--- config.mk ---
export PLATFORM = ihp-sg13g2
export DESIGN_NAME = module_mem
export DESIGN_NICKNAME = d
export VERILOG_FILES = /design/src/rtl/module_mem_pkg.sv /design/src/rtl/module_mem_lsu_align.sv /design/src/rtl/module_mem.sv
export SDC_FILE = /design/constraint.sdc
export NUM_CORES = 1
export LEC_CHECK = 0
export BUFFER_PORTS_ARGS = -buffer_cell sg13g2_buf_2
export CORE_MARGIN = 18
export CORE_UTILIZATION = 53
export DETAILED_ROUTE_END_ITERATION = 12
export PLACE_DENSITY = 0.82
export SLEW_MARGIN = 20
export SYNTH_ARGS = -nofsm -noshare
export SYNTH_HDL_FRONTEND = slang
export SYNTH_HIERARCHICAL = 1
export SYNTH_SLANG_ARGS = --single-unit
--- constraint.sdc ---
create_clock -name clk_i -period 3.7 [get_ports clk_i]
set_input_delay 0.185 -clock clk_i [delete_from_list [all_inputs] [get_ports clk_i]]
set_output_delay 0.185 -clock clk_i [all_outputs]
set_load 0.02 [all_outputs]
--- src/rtl/module_mem_pkg.sv ---
// Shared encodings for the MEM stage: control-field positions, access sizes,
// FSM states and the default bus timeout.
package module_mem_pkg;

    localparam int CTRL_READ    = 4;
    localparam int CTRL_WRITE   = 3;
    localparam int CTRL_UNS     = 2;
    localparam int CTRL_SIZE_HI = 1;
    localparam int CTRL_SIZE_LO = 0;

    localparam logic [1:0] SIZE_BYTE   = 2'b00;
    localparam logic [1:0] SIZE_HALF   = 2'b01;
    localparam logic [1:0] SIZE_WORD   = 2'b10;
    localparam logic [1:0] SIZE_WORD_X = 2'b11;

    localparam int TIMEOUT_DEFAULT = 255;

    typedef enum logic {
        ST_IDLE = 1'b0,
        ST_WAIT = 1'b1
    } state_e;

    // A half access must be even, a word access must sit on a 4-byte boundary.
    function automatic logic is_misaligned(input logic [1:0] size, input logic [1:0] offset);
        logic mis;
        mis = 1'b0;
        case (size)
            SIZE_BYTE:              mis = 1'b0;
            SIZE_HALF:              mis = offset[0];
            SIZE_WORD, SIZE_WORD_X: mis = (offset != 2'b00);
            default:                mis = 1'b0;
        endcase
        return mis;
    endfunction

endpackage

--- src/rtl/module_mem_lsu_align.sv ---
// Byte-lane steering: byte enables and store replication for the outgoing
// access, lane extraction and sign/zero extension for the returning word.
module module_mem_lsu_align
    import module_mem_pkg::*;
(
    input  logic [1:0]  st_offset,
    input  logic [1:0]  st_size,
    input  logic [31:0] st_data,
    output logic [3:0]  be,
    output logic [31:0] wdata,
    input  logic [1:0]  ld_offset,
    input  logic [1:0]  ld_size,
    input  logic        ld_unsigned,
    input  logic [31:0] rdata,
    output logic [31:0] ld_data
);

    logic [7:0]  byte_s;
    logic [15:0] half_s;

    // Store side: enables follow the address, data fills every lane of the size.
    always_comb begin
        be    = 4'b1111;
        wdata = st_data;
        case (st_size)
            SIZE_BYTE: begin
                be    = 4'b0001 << st_offset;
                wdata = {4{st_data[7:0]}};
            end
            SIZE_HALF: begin
                be    = 4'b0011 << st_offset;
                wdata = {2{st_data[15:0]}};
            end
            SIZE_WORD, SIZE_WORD_X: begin
                be    = 4'b1111;
                wdata = st_data;
            end
            default: begin
                be    = 4'b1111;
                wdata = st_data;
            end
        endcase
    end

    // Load side: pick the addressed lane and widen it to 32 bits.
    always_comb begin
        byte_s  = rdata[{ld_offset, 3'b000} +: 8];
        half_s  = ld_offset[1] ? rdata[31:16] : rdata[15:0];
        ld_data = rdata;
        case (ld_size)
            SIZE_BYTE: begin
                if (ld_unsigned) begin
                    ld_data = {24'h000000, byte_s};
                end else begin
                    ld_data = {{24{byte_s[7]}}, byte_s};
                end
            end
            SIZE_HALF: begin
                if (ld_unsigned) begin
                    ld_data = {16'h0000, half_s};
                end else begin
                    ld_data = {{16{half_s[15]}}, half_s};
                end
            end
            SIZE_WORD, SIZE_WORD_X: ld_data = rdata;
            default:                ld_data = rdata;
        endcase
    end

endmodule

--- src/rtl/module_mem.sv ---
// MEM pipeline stage: issues one data-memory access per memory op, stalls the
// pipeline while it waits, and registers the MEM/WB results.
module module_mem
    import module_mem_pkg::*;
#(
    parameter int TIMEOUT = TIMEOUT_DEFAULT
) (
    input  logic        clk_i,
    input  logic        rst_i,
    input  logic        mem_valid_i,
    input  logic [4:0]  mem_ctrl_i,
    input  logic [1:0]  wb_ctrl_i,
    input  logic [31:0] alu_result_i,
    input  logic [31:0] store_data_i,
    input  logic [4:0]  Rd_i,
    output logic        stall_o,
    output logic        dmem_req_o,
    output logic        dmem_we_o,
    output logic [31:0] dmem_addr_o,
    output logic [31:0] dmem_wdata_o,
    output logic [3:0]  dmem_be_o,
    input  logic        dmem_ack_i,
    input  logic [31:0] dmem_rdata_i,
    output logic [1:0]  wb_ctrl_o,
    output logic [31:0] wb_data_o,
    output logic [31:0] data_o,
    output logic [4:0]  wb_Rd_o,
    output logic        misalign_o,
    output logic        bus_err_o
);

    localparam int CNT_W = (TIMEOUT > 1) ? $clog2(TIMEOUT) : 1;
    localparam logic [CNT_W-1:0] LAST_CNT = CNT_W'(TIMEOUT - 1);

    state_e state_r, next_state_s;
    logic [CNT_W-1:0] cnt_r;

    logic        mem_op_s, misalign_s, start_s, ack_s, timeout_s;
    logic        stall_s, req_s;
    logic [3:0]  be_s;
    logic [31:0] wdata_s, ld_data_s;

    logic [31:0] addr_r, wdata_r;
    logic [3:0]  be_r;
    logic        we_r, uns_r;
    logic [1:0]  size_r, wbc_lat_r;
    logic [4:0]  rd_lat_r;

    logic [1:0]  wb_ctrl_r;
    logic [31:0] wb_data_r, data_r;
    logic [4:0]  wb_rd_r;
    logic        misalign_r, bus_err_r;

    // Exactly one of read/write makes a memory op; both set falls through as ALU.
    assign mem_op_s   = mem_valid_i & (mem_ctrl_i[CTRL_READ] ^ mem_ctrl_i[CTRL_WRITE]);
    assign misalign_s = mem_op_s & is_misaligned(mem_ctrl_i[CTRL_SIZE_HI:CTRL_SIZE_LO],
                                                 alu_result_i[1:0]);
    assign start_s    = (state_r == ST_IDLE) & mem_op_s & ~misalign_s;
    assign ack_s      = (state_r == ST_WAIT) & dmem_ack_i;
    assign timeout_s  = (state_r == ST_WAIT) & ~dmem_ack_i & (cnt_r == LAST_CNT);

    module_mem_lsu_align u_align (
        .st_offset   (alu_result_i[1:0]),
        .st_size     (mem_ctrl_i[CTRL_SIZE_HI:CTRL_SIZE_LO]),
        .st_data     (store_data_i),
        .be          (be_s),
        .wdata       (wdata_s),
        .ld_offset   (addr_r[1:0]),
        .ld_size     (size_r),
        .ld_unsigned (uns_r),
        .rdata       (dmem_rdata_i),
        .ld_data     (ld_data_s)
    );

    // FSM state register.
    always_ff @(posedge clk_i or posedge rst_i) begin
        if (rst_i) begin
            state_r <= ST_IDLE;
        end else begin
            state_r <= next_state_s;
        end
    end

    // FSM next-state logic.
    always_comb begin
        next_state_s = state_r;
        case (state_r)
            ST_IDLE: begin
                if (start_s) begin
                    next_state_s = ST_WAIT;
                end else begin
                    next_state_s = ST_IDLE;
                end
            end
            ST_WAIT: begin
                if (ack_s || timeout_s) begin
                    next_state_s = ST_IDLE;
                end else begin
                    next_state_s = ST_WAIT;
                end
            end
            default: next_state_s = ST_IDLE;
        endcase
    end

    // FSM outputs; the final timeout cycle releases the stall.
    always_comb begin
        stall_s = 1'b0;
        req_s   = 1'b0;
        case (state_r)
            ST_IDLE: begin
                stall_s = start_s;
                req_s   = 1'b0;
            end
            ST_WAIT: begin
                stall_s = ~dmem_ack_i & ~timeout_s;
                req_s   = 1'b1;
            end
            default: begin
                stall_s = 1'b0;
                req_s   = 1'b0;
            end
        endcase
    end

    // Wait-cycle counter, cleared whenever not waiting or on ack.
    always_ff @(posedge clk_i or posedge rst_i) begin
        if (rst_i) begin
            cnt_r <= '0;
        end else if ((state_r == ST_WAIT) && !dmem_ack_i) begin
            cnt_r <= cnt_r + CNT_W'(1);
        end else begin
            cnt_r <= '0;
        end
    end

    // Access latch, captured when a memory op is accepted in IDLE.
    always_ff @(posedge clk_i or posedge rst_i) begin
        if (rst_i) begin
            addr_r    <= 32'h0000_0000;
            wdata_r   <= 32'h0000_0000;
            be_r      <= 4'b0000;
            we_r      <= 1'b0;
            uns_r     <= 1'b0;
            size_r    <= 2'b00;
            wbc_lat_r <= 2'b00;
            rd_lat_r  <= 5'd0;
        end else if (start_s) begin
            addr_r    <= alu_result_i;
            wdata_r   <= wdata_s;
            be_r      <= be_s;
            we_r      <= mem_ctrl_i[CTRL_WRITE];
            uns_r     <= mem_ctrl_i[CTRL_UNS];
            size_r    <= mem_ctrl_i[CTRL_SIZE_HI:CTRL_SIZE_LO];
            wbc_lat_r <= wb_ctrl_i;
            rd_lat_r  <= Rd_i;
        end else begin
            addr_r    <= addr_r;
            wdata_r   <= wdata_r;
            be_r      <= be_r;
            we_r      <= we_r;
            uns_r     <= uns_r;
            size_r    <= size_r;
            wbc_lat_r <= wbc_lat_r;
            rd_lat_r  <= rd_lat_r;
        end
    end

    // MEM/WB register: completions load results, every other cycle is a bubble.
    always_ff @(posedge clk_i or posedge rst_i) begin
        if (rst_i) begin
            wb_ctrl_r  <= 2'b00;
            wb_data_r  <= 32'h0000_0000;
            data_r     <= 32'h0000_0000;
            wb_rd_r    <= 5'd0;
            misalign_r <= 1'b0;
            bus_err_r  <= 1'b0;
        end else begin
            wb_ctrl_r  <= 2'b00;
            misalign_r <= 1'b0;
            bus_err_r  <= 1'b0;
            if (ack_s) begin
                wb_ctrl_r <= wbc_lat_r;
                wb_data_r <= addr_r;
                data_r    <= we_r ? 32'h0000_0000 : ld_data_s;
                wb_rd_r   <= rd_lat_r;
            end else if (timeout_s) begin
                bus_err_r <= 1'b1;
            end else if (misalign_s && (state_r == ST_IDLE)) begin
                misalign_r <= 1'b1;
            end else if (mem_valid_i && !mem_op_s && (state_r == ST_IDLE)) begin
                wb_ctrl_r <= wb_ctrl_i;
                wb_data_r <= alu_result_i;
                data_r    <= 32'h0000_0000;
                wb_rd_r   <= Rd_i;
            end else begin
                wb_data_r <= wb_data_r;
                data_r    <= data_r;
                wb_rd_r   <= wb_rd_r;
            end
        end
    end

    // Stall must read zero during reset even if a memory op sits on the inputs.
    assign stall_o      = stall_s & ~rst_i;
    assign dmem_req_o   = req_s;
    assign dmem_we_o    = req_s & we_r;
    assign dmem_addr_o  = {addr_r[31:2], 2'b00};
    assign dmem_wdata_o = wdata_r;
    assign dmem_be_o    = be_r;
    assign wb_ctrl_o    = wb_ctrl_r;
    assign wb_data_o    = wb_data_r;
    assign data_o       = data_r;
    assign wb_Rd_o      = wb_rd_r;
    assign misalign_o   = misalign_r;
    assign bus_err_o    = bus_err_r;

endmodule

After elaboration in Yosys (flattened, before gate mapping)

Index checks and enable logic that the tools add are counted.

$add $sub $neg: 1
Multipliers: 0
Div/mod/pow operators: 0
Magnitude comparators: 0
Eq/ne operators: 9
Shift operators: 3
Mux-type cells: 35
Bitwise operators: 16
Reductions and logical operators: 14

Operators by type and width:

| operator                                         | count |
|---|---|
| two-way mux 32 bit                               | 11 |
| one-hot mux 32 bit (3 select lines)              | 2 |
| variable part select 32 x 6 -> 8 bit             | 1 |
| two-way mux 5 bit                                | 4 |
| two-way mux 16 bit                               | 1 |
| one-hot mux 4 bit (3 select lines)               | 1 |
| bitwise AND 1 bit                                | 10 |
| adder 8 x 1 -> 8 bit (second input constant)     | 1 |
| == test 2 bit (second input constant)            | 4 |
| == test 8 bit (second input constant)            | 1 |
| two-way mux 2 bit                                | 4 |
| two-way mux 8 bit                                | 1 |
| two-way mux 1 bit                                | 7 |
| one-hot mux 1 bit (2 select lines)               | 3 |
| inverter 1 bit                                   | 5 |
| == test 2 x 1 -> 1 bit (second input constant)   | 2 |
| logical AND 1 bit                                | 4 |
| logical NOT 2 bit                                | 2 |
| inequality test 2 bit (second input constant)    | 2 |
| nonzero test 2 bit                               | 2 |
| OR reduction 2 bit                               | 2 |
| << shifter 1 x 2 -> 4 bit (first input constant) | 1 |
| << shifter 2 x 2 -> 4 bit (first input constant) | 1 |
| one-hot mux 1 bit (3 select lines)               | 1 |
| 4 further kinds                                  | 5 |

Register bits: 161
Latch bits: 0
Memory bits (writable): 0
ROM bits: 0
Bits of input ports: 112
Output and inout port bits: 144
Memories kept: 0

Longest topological paths before layout

Gate-level depths: netlist (run 1).

Depth after elaboration: 9
Depth in mapped cells: 9
Gate-level depth less buffers: 6

By module

The synthesis (run 1) kept the hierarchy.

By module, submodules not included:

| module               | instances | cells an instance | area each (um^2) |
|---|---|---|---|
| module_mem           | 1         | 488               | 12603.3 |
| module_mem_lsu_align | 1         | 207               | 2017.1 |

Worst setup path after synthesis (run 1)

Ideal clock, no wire load.

Kind: flip-flop to output port
Start point: reg state_r
End point: out stall_o
Data arrival time: 0.868 ns
Required time: 3.515 ns
Path slack: 2.647 ns
Stages on the path, launching flop included: 7
Path buffers: 2
Cells stage by stage: dfrbpq_1 nor2b_2 nor2b_2 nand2_2 buf_16 buf_16 a21oi_1

Cells in the longest elaborated chain, start to end: 6
Elaborated cells between the ends (all ways): 9

Ends and longest elaborated chain:

| element                                | line              | RTL |
|---|---|---|
| start: declaration                     | module_mem.sv:35  | `state_e state_r, next_state_s;` |
| start signal: assignment               | module_mem.sv:80  | `state_r <= next_state_s;` |
| bitwise AND 1 bit (2 in series)        | module_mem.sv:60  | `assign timeout_s = (state_r == ST_WAIT) & ~dmem_ack_i & (cnt_r == LAST_CNT);` |
| inverter 1 bit                         | module_mem.sv:116 | `stall_s = ~dmem_ack_i & ~timeout_s;` |
| bitwise AND 1 bit                      | module_mem.sv:116 |  |
| one-hot mux 1 bit (2 select lines) (*) | module_mem.sv:110 | `case (state_r)` |
| bitwise AND 1 bit (*)                  | module_mem.sv:205 | `assign stall_o = stall_s & ~rst_i;` |
| end: declaration                       | module_mem.sv:16  | `output logic stall_o,` |

Mark *: on every way between the ends. The rest lies on a longest branch, timed or not.

Worst setup path in the final report (run 1)

Start point: reg state_r
End point: reg wb_data_r[11] (netlist: wb_data_o[11])

Cells in the longest elaborated chain, start to end: 4
Elaborated cells between the ends (all ways): 11

Ends and longest elaborated chain:

| element                                                                      | line              | RTL |
|---|---|---|
| bitwise AND 1 bit or inverter 1 bit (tied branches)                          | --                |  |
| bitwise AND 1 bit, or another cell as far along                              | module_mem.sv:60  |  |
| inequality test 2 bit (no source line) or nonzero test 2 bit (tied branches) | --                |  |
| AND reduction 3 bit (no source line)                                         | --                |  |
| end signal: assignment                                                       | module_mem.sv:184 | `wb_data_r <= addr_r;` |
| end signal: assignment                                                       | module_mem.sv:193 | `wb_data_r <= alu_result_i;` |
| end signal: assignment                                                       | module_mem.sv:197 | `wb_data_r <= wb_data_r;` |
| end: declaration                                                             | module_mem.sv:50  | `logic [31:0] wb_data_r, data_r;` |

Parallel ways exist; a longest one is shown, timed or not.
A chain may end at the register's enable or synchronous reset.

==> flow_summary.ini, run 1 <==
[timing]
hold_violations = 0
worst_pin_slew_ns = 0.634
finClkSkew_ns = 0.00641
drv_fanout = 1
setup_viol_count_final = 0
relSlewSlack_pct = 74.7
fmax_ghz = 0.594
setup_slack_ns = 2.02
period_share_pct = 45.5
fin_crit_ns = 1.68
rsz0062_at_grt = false
setup_tns_ns = 0
finalMaxSlewViolations = 0

[synthesis]
ys_seq_area_share_pct = 53.9
synth_area_leaders = dfrbpq_1 (54%), mux2_1 (21%), a22oi_1 (3.6%)
avgSynthCellArea_um2 = 21.0
syn_area_um2 = 14600
ys_types = 31
synth_top_area_cell = dfrbpq_1
syn_inst = 695
synth_seq_cells = 161
synth_top_area_share_pct = 53.9
yosys_warnings = 4

[worst_setup_path]
worstPathMaxFanout = 8
path_buf_inv = 2
crit_slowest_cell = a21oi_1
cp-start-kind = flip-flop
crit_family = buffers and inverters
cpMostUsedCell = buf_1
cp.required_ns = 3.94
endpoint_kind = flip-flop
crit_chain = and2_1 -> a21oi_1 -> buf_1 -> buf_1 -> mux2_1
worstSetupPathType = reg -> reg
cp.arrival_ns = 1.93
max_stage_delay_ns = 0.49

[min_path]
hold_path.class = in -> reg

[cells_and_area]
n_antenna_cell = 0
multi_input_area_um2 = 5170
fin_nets = 1115
post-route-cell-area_um2 = 17900
final_cell_mix = buf_2 (255), mux2_1 (170), dfrbpq_1 (161), buf_1 (76), inv_1 (64)
regArea_um2 = 7890
drive_above_1_share_pct = 31.1
fillCellCount = 1190
layout_commonest_cell = buf_2
synthToLayoutAreaGrowth_pct = 22.7

[clock_tree]
cts_tree = done
hold_buffers = 3
numCtsBuffers = 49
clock-sinks = 161
h-tree-depth = 5
cts_setup_buffers = 0
clkTransAtPathRegs_ns = 0.03
clkLatencyLatePin_ns = 0.37
cts-root-buf = buf_8
cts_resized = 0
cts_buffer_depth = 3

[power_and_ir_drop]
p_switching_mw = 1.47
powerDensity_nw_per_um2 = 354
internal_power_mw = 4.88
p_clk_share_pct = 29.1
seqPwrFrac_pct = 50.0
leakagePower_nw = 723
p_sw_share_pct = 23.1
comb_power_share_pct = 20.8
max-vdd-ir-drop_mv = 4.04

[grt]
grt_max_degree = 17
grt_pass1_wl_mm = 45.5
first_global_vias = 6241
antenna_found_initial = 0
track_usage_pct = 9.78
grt_overflow = 0

[route]
routed_wl_mm = 30.4
avgRoutedWirePerCell_um = 30.4
drt_iter0_markers = 312
dr.pass1.iters = 4
num_vias = 5895
antenna_left = 0
drc = 0
viasPerCell = 5.88

[outcome]
status = finished, violations left
violations = max-fanout violations

[run]
cap_violations = 0

[placement]
post-dp-hpwl_mm = 23.9
post-place-ws_ns = 1.89
portBuffers = 253
placed_cell_area_um2 = 16300
gp_congestion = 0.597

[floorplan]
nWellTaps = 0
row_count = 43
start_util_pct = 54.3
dieArea_um2 = 40800
coreArea_um2 = 26900
die-width_um = 202
fp.dieH_um = 202
io_pins = 256
==> Yosys cell counts <==
cell type	n
buf_16	11
mux2_1	170
dfrbpq_1	161
inv_1	63
o21ai_1	43
a21oi_1	16
buf_2	9
a22oi_1	48
nor2_2	1
nand2b_1	7
or4_1	2
buf_8	5
nand4_1	2
mux2_2	1
buf_4	11
or2_1	3
nand2_2	1
nand3_1	5
xnor2_1	5
and2_1	5
nor3_1	3
nor2b_1	15
nor2b_2	4
buf_1	48
nand3b_1	5
nand2_1	27
a21o_1	5
inv_2	1
tielo	1
xor2_1	3
nor2_1	14
==> cell families after synthesis <==
logic type,count (synthesis),synth area share (%)
muxes,171,21.2
AOI/OAI and AO/OA,112,7.66
buffers and inverters,148,10.6
DFF,161,53.9
xor gates and xnor gates,8,0.794
other,1,0.0496
and+or+nand+nor,94,5.67
==> final timing paths <==
kind / depth (start not counted) / slack, ns / to / from
worst min-delay path: 2 / 0.02 / addr_r[8]$_DFFE_PP0P_ / alu_result_i[8]
worst min register to register: 1 / 0.31 / wb_data_o[21]$_DFFE_PP0P_ / wb_data_o[21]$_DFFE_PP0P_
worst max-delay path: 5 / 2.02 / wb_data_o[11]$_DFFE_PP0P_ / state_r$_DFF_PP0_
max in group asynchronous: 6 / 2.51 / wb_data_o[10]$_DFFE_PP0P_ / rst_i
worst max register to register: 5 / 2.02 / wb_data_o[11]$_DFFE_PP0P_ / state_r$_DFF_PP0_
min in group asynchronous: 2 / 0.16 / we_r$_DFFE_PP0P_ / rst_i
==> area by class of cell <==
| type | instances | share of cell area (%) |
|---|---|---|
| Clock buffer | 49 | 8.38 |
| Clock inverter | 1 | 0.0303 |
| Inverter | 64 | 1.95 |
| Multi-Input combinational cell | 385 | 28.8 |
| Sequential cell | 161 | 44.0 |
| Tie cell | 2 | 0.0809 |
| Timing Repair Buffer | 340 | 16.8 |
==> power groups by stage <==
stage / registers [mW] / logic, mW / clock network (mW)
6_report: 3.18 / 1.32 / 1.85
5_1_grt: 3.22 / 1.42 / 1.94
4_1_cts: 3.18 / 1.32 / 1.86
3_5_place_dp: 3.19 / 1.32 / 0
3_3_place_gp: 3.18 / 1.29 / 0
2_1_floorplan: 3.33 / 0.732 / 0
==> through the flow <==
step | cells | power (mW) | util, % | hold WS [ns]
global route | 1002 | 6.59 | 66.7 | 0.0000480
global placement | 943 | 4.48 | 60.5 | 0.304
CTS | 996 | 6.37 | 66.3 | 0.00111
floorplan | 696 | 4.07 | - | 0.292
detailed placement | 943 | 4.51 | 60.5 | 0.308
finish | 1002 | 6.35 | 66.7 | 0.0210
==> metal layers <==
metal	GRT usage (%)	up-vias	routed length [um]
Metal3	16.3	108	14200
Metal4	0.119	0	553
Metal5	0	-	0
Metal1	-	3094	-
Metal2	23.4	2693	15700
==> registers in the layout, summed over array words and instances (netlist names) <==
register / count
addr_r: 32
bus_err_o: 1
cnt_r: 8
data_o: 32
dmem_be_o: 4
dmem_wdata_o: 32
misalign_o: 1
rd_lat_r: 5
size_r: 2
state_r: 1
uns_r: 1
wb_Rd_o: 5
wb_ctrl_o: 2
wb_data_o: 32
wbc_lat_r: 2
we_r: 1
==> worst register-to-register path: stages, from the launching register on <==
cell and delay [ns]:
dfrbpq_1 0.20, and2_1 0.11, a21oi_1 0.49, buf_1 0.30
buf_1 0.25, mux2_1 0.21
No activity file was read; power rests on OpenSTA's default activity.
==> run 2, diff against run 1 <==
Settings changed: CORE_UTILIZATION 53 to 48, PLACE_DENSITY 0.82 to 0.78.
Clock period 3.7 ns to 1.35 ns, I/O delays scaled along.
==> run 2 against run 1 <==
Hold slack got worse by 0.0067 ns. Setup slack got worse by 1.9 ns. First-iteration DRC count rose by 4.2%. Non-clock buffer count rose by 107. Routed wire length rose by 11%. Largest cell class unchanged. Total power rose to 2.8 times the previous value. The run still ends with max-fanout violations unresolved. Sequential power rose to 2.7 times the previous value. Clock skew fell by 0.0011 ns. Core utilization fell by 0.65 points. Via count rose by 8.8%. Combinational power rose to 2.9 times the previous value.
==> flow_summary.ini, run 2 (synthesis results as in run 1) <==
[worst_setup_path]
worstPathMaxFanout = 6
worstSetupStartpoint = mem_ctrl_i[1]
worstSetupPathType = in -> out
crit_family = buffers and inverters
cpMostUsedCell = buf_2
worstRegToRegCells = 6
max_stage_delay_ns = 0.36
r2r_start = state_r$_DFF_PP0_
cp.arrival_ns = 1.21
crit_slowest_cell = dlygate4sd3_1
cp.required_ns = 1.28
path_buf_inv = 5
ff2ff_setup_slack_ns = 0.10
endpoint_kind = output pin
r2r_end = data_o[3]$_DFFE_PP0P_
cp-start-kind = input pin
crit_chain = dlygate4sd3_1 -> buf_2 -> or2_1 -> a22oi_1 -> nand2_2 -> buf_8 -> buf_4 -> a21oi_2 -> buf_2

[timing]
rsz0062_at_grt = true
drv_fanout = 1
hold_violations = 0
fmax_ghz = 0.780
worst_pin_slew_ns = 0.395
setup_tns_ns = 0
period_share_pct = 95.0
fin_crit_ns = 1.28
setup_viol_count_final = 0
relSlewSlack_pct = 84.2
finalMaxSlewViolations = 0
finClkSkew_ns = 0.00529

[grt]
grt_max_degree = 17
grt_pass1_wl_mm = 50.4
antenna_found_initial = 0
track_usage_pct = 9.94
grt_overflow = 0
first_global_vias = 6806

[clock_tree]
cts_tree = done
h-tree-depth = 5
clkLatencyLatePin_ns = 0.37
cts-root-buf = buf_8
clkTransAtPathRegs_ns = 0.03
numCtsBuffers = 49
clock-sinks = 161
cts_buffer_depth = 3

[placement]
post-dp-hpwl_mm = 24.6
gp_congestion = 0.594
portBuffers = 253
place_inst = 960

[route]
metal3_length_mm = 15.4
antenna_left = 0
metal2Wirelength_mm = 17.7
metal4_length_um = 740
num_vias = 6413
viasPerCell = 5.78
dr.pass1.iters = 4
drt_iter0_markers = 325
avgRoutedWirePerCell_um = 30.5
drc = 0
routed_wl_mm = 33.8

[power_and_ir_drop]
max-vdd-ir-drop_mv = 11.9
leakagePower_nw = 833
total_power_mw = 17.6
powerDensity_nw_per_um2 = 901

[run]
cap_violations = 0

[floorplan]
dieArea_um2 = 44300
io_pins = 256
start_util_pct = 49.3
coreArea_um2 = 29600
fp.dieH_um = 211
nWellTaps = 0
row_count = 45
die-width_um = 211

[cells_and_area]
layout_commonest_cell = buf_2
n_antenna_cell = 0
final_cells = 1109
synthToLayoutAreaGrowth_pct = 33.8
fin_nets = 1222
drive_above_1_share_pct = 30.4
fillCellCount = 1250
final_cell_mix = buf_2 (273), mux2_1 (170), dfrbpq_1 (160), dlygate4sd3_1 (93), buf_1 (77)

[min_path]
worstHoldStart = store_data_i[10]
min_to = dmem_wdata_o[10]$_DFFE_PP0P_
hold_path.class = in -> reg
hold_path_depth = 3

[outcome]
violations = max-fanout violations
status = finished, violations left
run 2: area by class of cell:
class                           count  area, um2  share of cell area (%)
Tie cell                            2       14.5                  0.0742
Inverter                           64        356                    1.82
Clock inverter                      1       5.44                  0.0278
Timing Repair Buffer              447       4620                    23.6
Multi-Input combinational cell    385       5180                    26.5
Sequential cell                   161       7890                    40.3
Clock buffer                       49       1500                    7.69
run 2: worst register-to-register path, stage delays in order, from the launching register on:
cell and delay, ns:
dfrbpq_2 0.20, and2_1 0.19, nor2b_1 0.18, buf_1 0.21
buf_2 0.19, a22oi_1 0.10, inv_1 0.06
run 2: report_power, final:
part	internal (mW)	switching (mW)
Sequential	8.17	0.575
Combinational	1.86	2.00
Clock	3.51	1.53
run 2: metrics by stage:
stage               hold WS [ns]  area, um2  util, %  setup WS [ns]
floorplan                  0.178      14600        -          0.299
global placement           0.264      16500     55.6          0.171
detailed placement         0.262      16500     55.6         0.0934
CTS                     0.000863      19500     65.9        0.00194
global route              0.0118      19600     66.0       -0.00372
finish                    0.0143      19600     66.0         0.0682
run 2: worst max path at each step:
| stage | end | cells past startpoint |
|---|---|---|
| 3_5_place_dp | data_o[30]$_DFFE_PP0P_ | 7 |
| 3_3_place_gp | wb_data_o[0]$_DFFE_PP0P_ | 5 |
| 2_1_floorplan | wb_data_o[0]$_DFFE_PP0P_ | 6 |
| 5_1_grt | stall_o | 7 |
| 4_1_cts | stall_o | 7 |
| 6_report | stall_o | 9 |
run 2: repair_timing:
| action | 4_1_cts | 5_1_grt |
|---|---|---|
| pin swaps | 0 | 2 |
| hold buffers | 93 | 0 |
| endpoints found under the hold margin | 125 | 0 |
| gates resized for setup | 0 | 3 |
| setup buffers | 1 | 5 |
| cloned | 0 | 0 |
| endpoints found under the setup margin | 1 | 7 |
run 2: layer usage:
layer	vias up	part of all wire, %	global-route usage (%)
Metal1	3314	-	-
Metal2	2957	52	24.4
Metal3	142	46	16.0
Metal4	0	2.2	0.299
Metal5	-	0	0
==> run 3, diff against run 2 <==
Settings changed: CORE_UTILIZATION 48 to 53, GPL_TIMING_DRIVEN set to 0, PLACE_DENSITY 0.78 to 0.82, SYNTH_HIERARCHICAL 1 to not set.
Clock period 1.35 ns to 1.4 ns, I/O delays scaled along.
==> run 3 against run 2 <==
The run still ends with max-fanout violations unresolved. Sequential power down 3.5%. Routed wire length increased by 20%. Core utilization rose by 11 points. Non-clock buffer count is 67 higher. Sequential share of layout area shrank 2.0 points. Setup slack lost 0.037 ns. Critical endpoint unchanged.
==> flow_summary.ini, run 3 <==
[outcome]
status = finished, violations left
violations = max-fanout violations

[clock_tree]
clkLatencyLatePin_ns = 0.37
cts_tree = done
cts-root-buf = buf_8
cts_buffer_depth = 3
h-tree-depth = 5
numCtsBuffers = 49
clock-sinks = 161
clkTransAtPathRegs_ns = 0.03

[synthesis]
synth_seq_cells = 161
synth_top_area_share_pct = 54.8
syn_area_um2 = 14400
ys_seq_area_share_pct = 54.8
yosys_warnings = 1
syn_inst = 675
ys.flop_type = dfrbpq_1
ys_types = 33
synth_top_area_cell = dfrbpq_1
synth_area_leaders = dfrbpq_1 (55%), mux2_1 (17%), o21ai_1 (3.3%)
avgSynthCellArea_um2 = 21.3
yosys.cell_count.top_type = dfrbpq_1
synthTopCellsByCount = dfrbpq_1 (161), mux2_1 (138), o21ai_1 (52)

[placement]
post-place-ws_ns = -0.627
post-dp-hpwl_mm = 27.7
gp_congestion = 0.576
portBuffers = 251
placed_cell_area_um2 = 17100

[cells_and_area]
final_cell_mix = buf_2 (293), dfrbpq_1 (160), mux2_1 (138), dlygate4sd3_1 (105), buf_1 (93)
multi_input_area_um2 = 5430
n_antenna_cell = 0
layout_commonest_cell = buf_2
regArea_um2 = 7890
fin_nets = 1273
synthToLayoutAreaGrowth_pct = 43.2
post-route-cell-area_um2 = 20600
drive_above_1_share_pct = 32.4
fillCellCount = 956

[timing]
fin_crit_ns = 1.37
holdWs_ns = 0.0306
relSlewSlack_pct = 83.0
period_share_pct = 97.8
drv_fanout = 1
setup_viol_count_final = 0
finClkSkew_ns = 0.00542
worst_pin_slew_ns = 0.426
hold_violations = 0
setup_tns_ns = 0
finalMaxSlewViolations = 0
rsz0062_at_grt = true
setup_slack_ns = 0.0311
fmax_ghz = 0.731

[route]
routed_wl_mm = 40.5
antenna_left = 0
dr.pass1.iters = 5
drc = 0
viasPerCell = 6.21
num_vias = 7199
avgRoutedWirePerCell_um = 34.9
drt_iter0_markers = 464

[worst_setup_path]
worstSetupPathType = in -> out
crit_chain = dlygate4sd3_1 -> buf_4 -> o21ai_1 -> nand4_1 -> buf_4 -> buf_16 -> o21ai_1 -> and2_1 -> buf_8
cp-start-kind = input pin
r2r_end = data_o[5]$_DFFE_PP0P_
worstRegToRegCells = 6
cp.required_ns = 1.33
crit_slowest_cell = dlygate4sd3_1
cp.arrival_ns = 1.30
ff2ff_setup_slack_ns = 0.04
max_stage_delay_ns = 0.38
endpoint_kind = output pin
r2r_start = addr_r[0]$_DFFE_PP0P_
worstPathMaxFanout = 6

[min_path]
hold_path_depth = 4
hold_path.class = in -> reg
min_to = data_o[15]$_DFFE_PP0P_
worstHoldStart = dmem_rdata_i[15]

[floorplan]
io_pins = 256
row_count = 43
fp.dieH_um = 201
die-width_um = 201
dieArea_um2 = 40300
coreArea_um2 = 26700
nWellTaps = 0
start_util_pct = 53.9

[power_and_ir_drop]
powerDensity_nw_per_um2 = 852
max-vdd-ir-drop_mv = 12.9
leakagePower_nw = 606

[grt]
antenna_found_initial = 0
grt_pass1_wl_mm = 58.1
track_usage_pct = 13.0
grt_max_degree = 17
first_global_vias = 7526
grt_overflow = 0

[run]
cap_violations = 0
==> run 3: cell count changes after synthesis, sizes merged, moves of 9 or more <==
cell / before / now
and2: 5 / 30
nor2b: 19 / 6
a21oi: 16 / 26
nand2: 28 / 51
o21ai: 43 / 52
inv: 64 / 14
a22oi: 48 / 36
mux2: 171 / 138
==> run 3: power by group <==
part | internal [mW] | total [mW] | switching [mW]
Combinational | 2.07 | 4.17 | 2.09
Sequential | 7.91 | 8.43 | 0.528
Clock | 3.39 | 4.95 | 1.56
Total | 13.4 | 17.6 | 4.18
==> run 3: cells by family (layout without fill, tap and decap cells) <==
family                    Yosys count  count (layout)  synth area share, %
AOI/OAI and AO/OA                 131             131                 9.26
buffers and inverters              94             578                 7.46
muxes                             146             146                 19.5
and+or+nand+nor                   133             133                 7.96
xor gates and xnor gates            9               9                0.908
other                               1               2               0.0505
DFF                               161             161                 54.8
==> run 3: critical path: cells and delay by family <==
kind	cells	cell delay, ns
buf+inv	5	0.77
simple gates	2	0.27
compound gates	2	0.18
==> run 3: per-layer routing <==
layer | track usage, % | wire (um)
Metal3 | 20.4 | 17900
Metal4 | 0.616 | 1870
Metal5 | 0 | 0
Metal2 | 32.0 | 20800
==> run 3: final cells by class <==
type | count | share of cell area, %
buffer | 77 | 4.53
multi-input combinational | 419 | 26.4
clock buffer | 49 | 7.30
tie | 2 | 0.0705
sequential | 161 | 38.3
timing repair buffer | 437 | 23.0
inverter | 14 | 0.396
clock inverter | 1 | 0.0264
==> run 3: worst max-delay path by stage <==
stage	from	end	slack [ns]	depth (start not counted)
2_1_floorplan	state_r$_DFF_PP0_	dmem_wdata_o[0]$_DFFE_PP0P_	0.30	8
3_3_place_gp	rst_i	stall_o	-0.008	4
3_5_place_dp	state_r$_DFF_PP0_	dmem_wdata_o[24]$_DFFE_PP0P_	-0.63	10
4_1_cts	state_r$_DFF_PP0_	stall_o	-0.007	8
5_1_grt	state_r$_DFF_PP0_	stall_o	-0.05	7
6_report	alu_result_i[1]	stall_o	0.03	9
==> run 3: stage by stage <==
| step | instances | power, mW | utilization, % |
|---|---|---|---|
| after detailed placement | 990 | 12.3 | 64.2 |
| after global placement | 927 | 12.1 | 62.5 |
| after global routing | 1160 | 18.1 | 77.2 |
| after CTS | 1151 | 17.4 | 76.8 |
| after floorplan | 676 | 10.6 | - |
| final | 1160 | 17.6 | 77.2 |
==> run 3: repair_timing <==
action                                  in CTS  in global routing
gates resized for setup                     20                 21
endpoints found under the setup margin     107                 73
hold endpoints to repair                   133                  0
setup buffers                                8                 10
pin swaps                                    0                  5
hold buffers                               105                  0
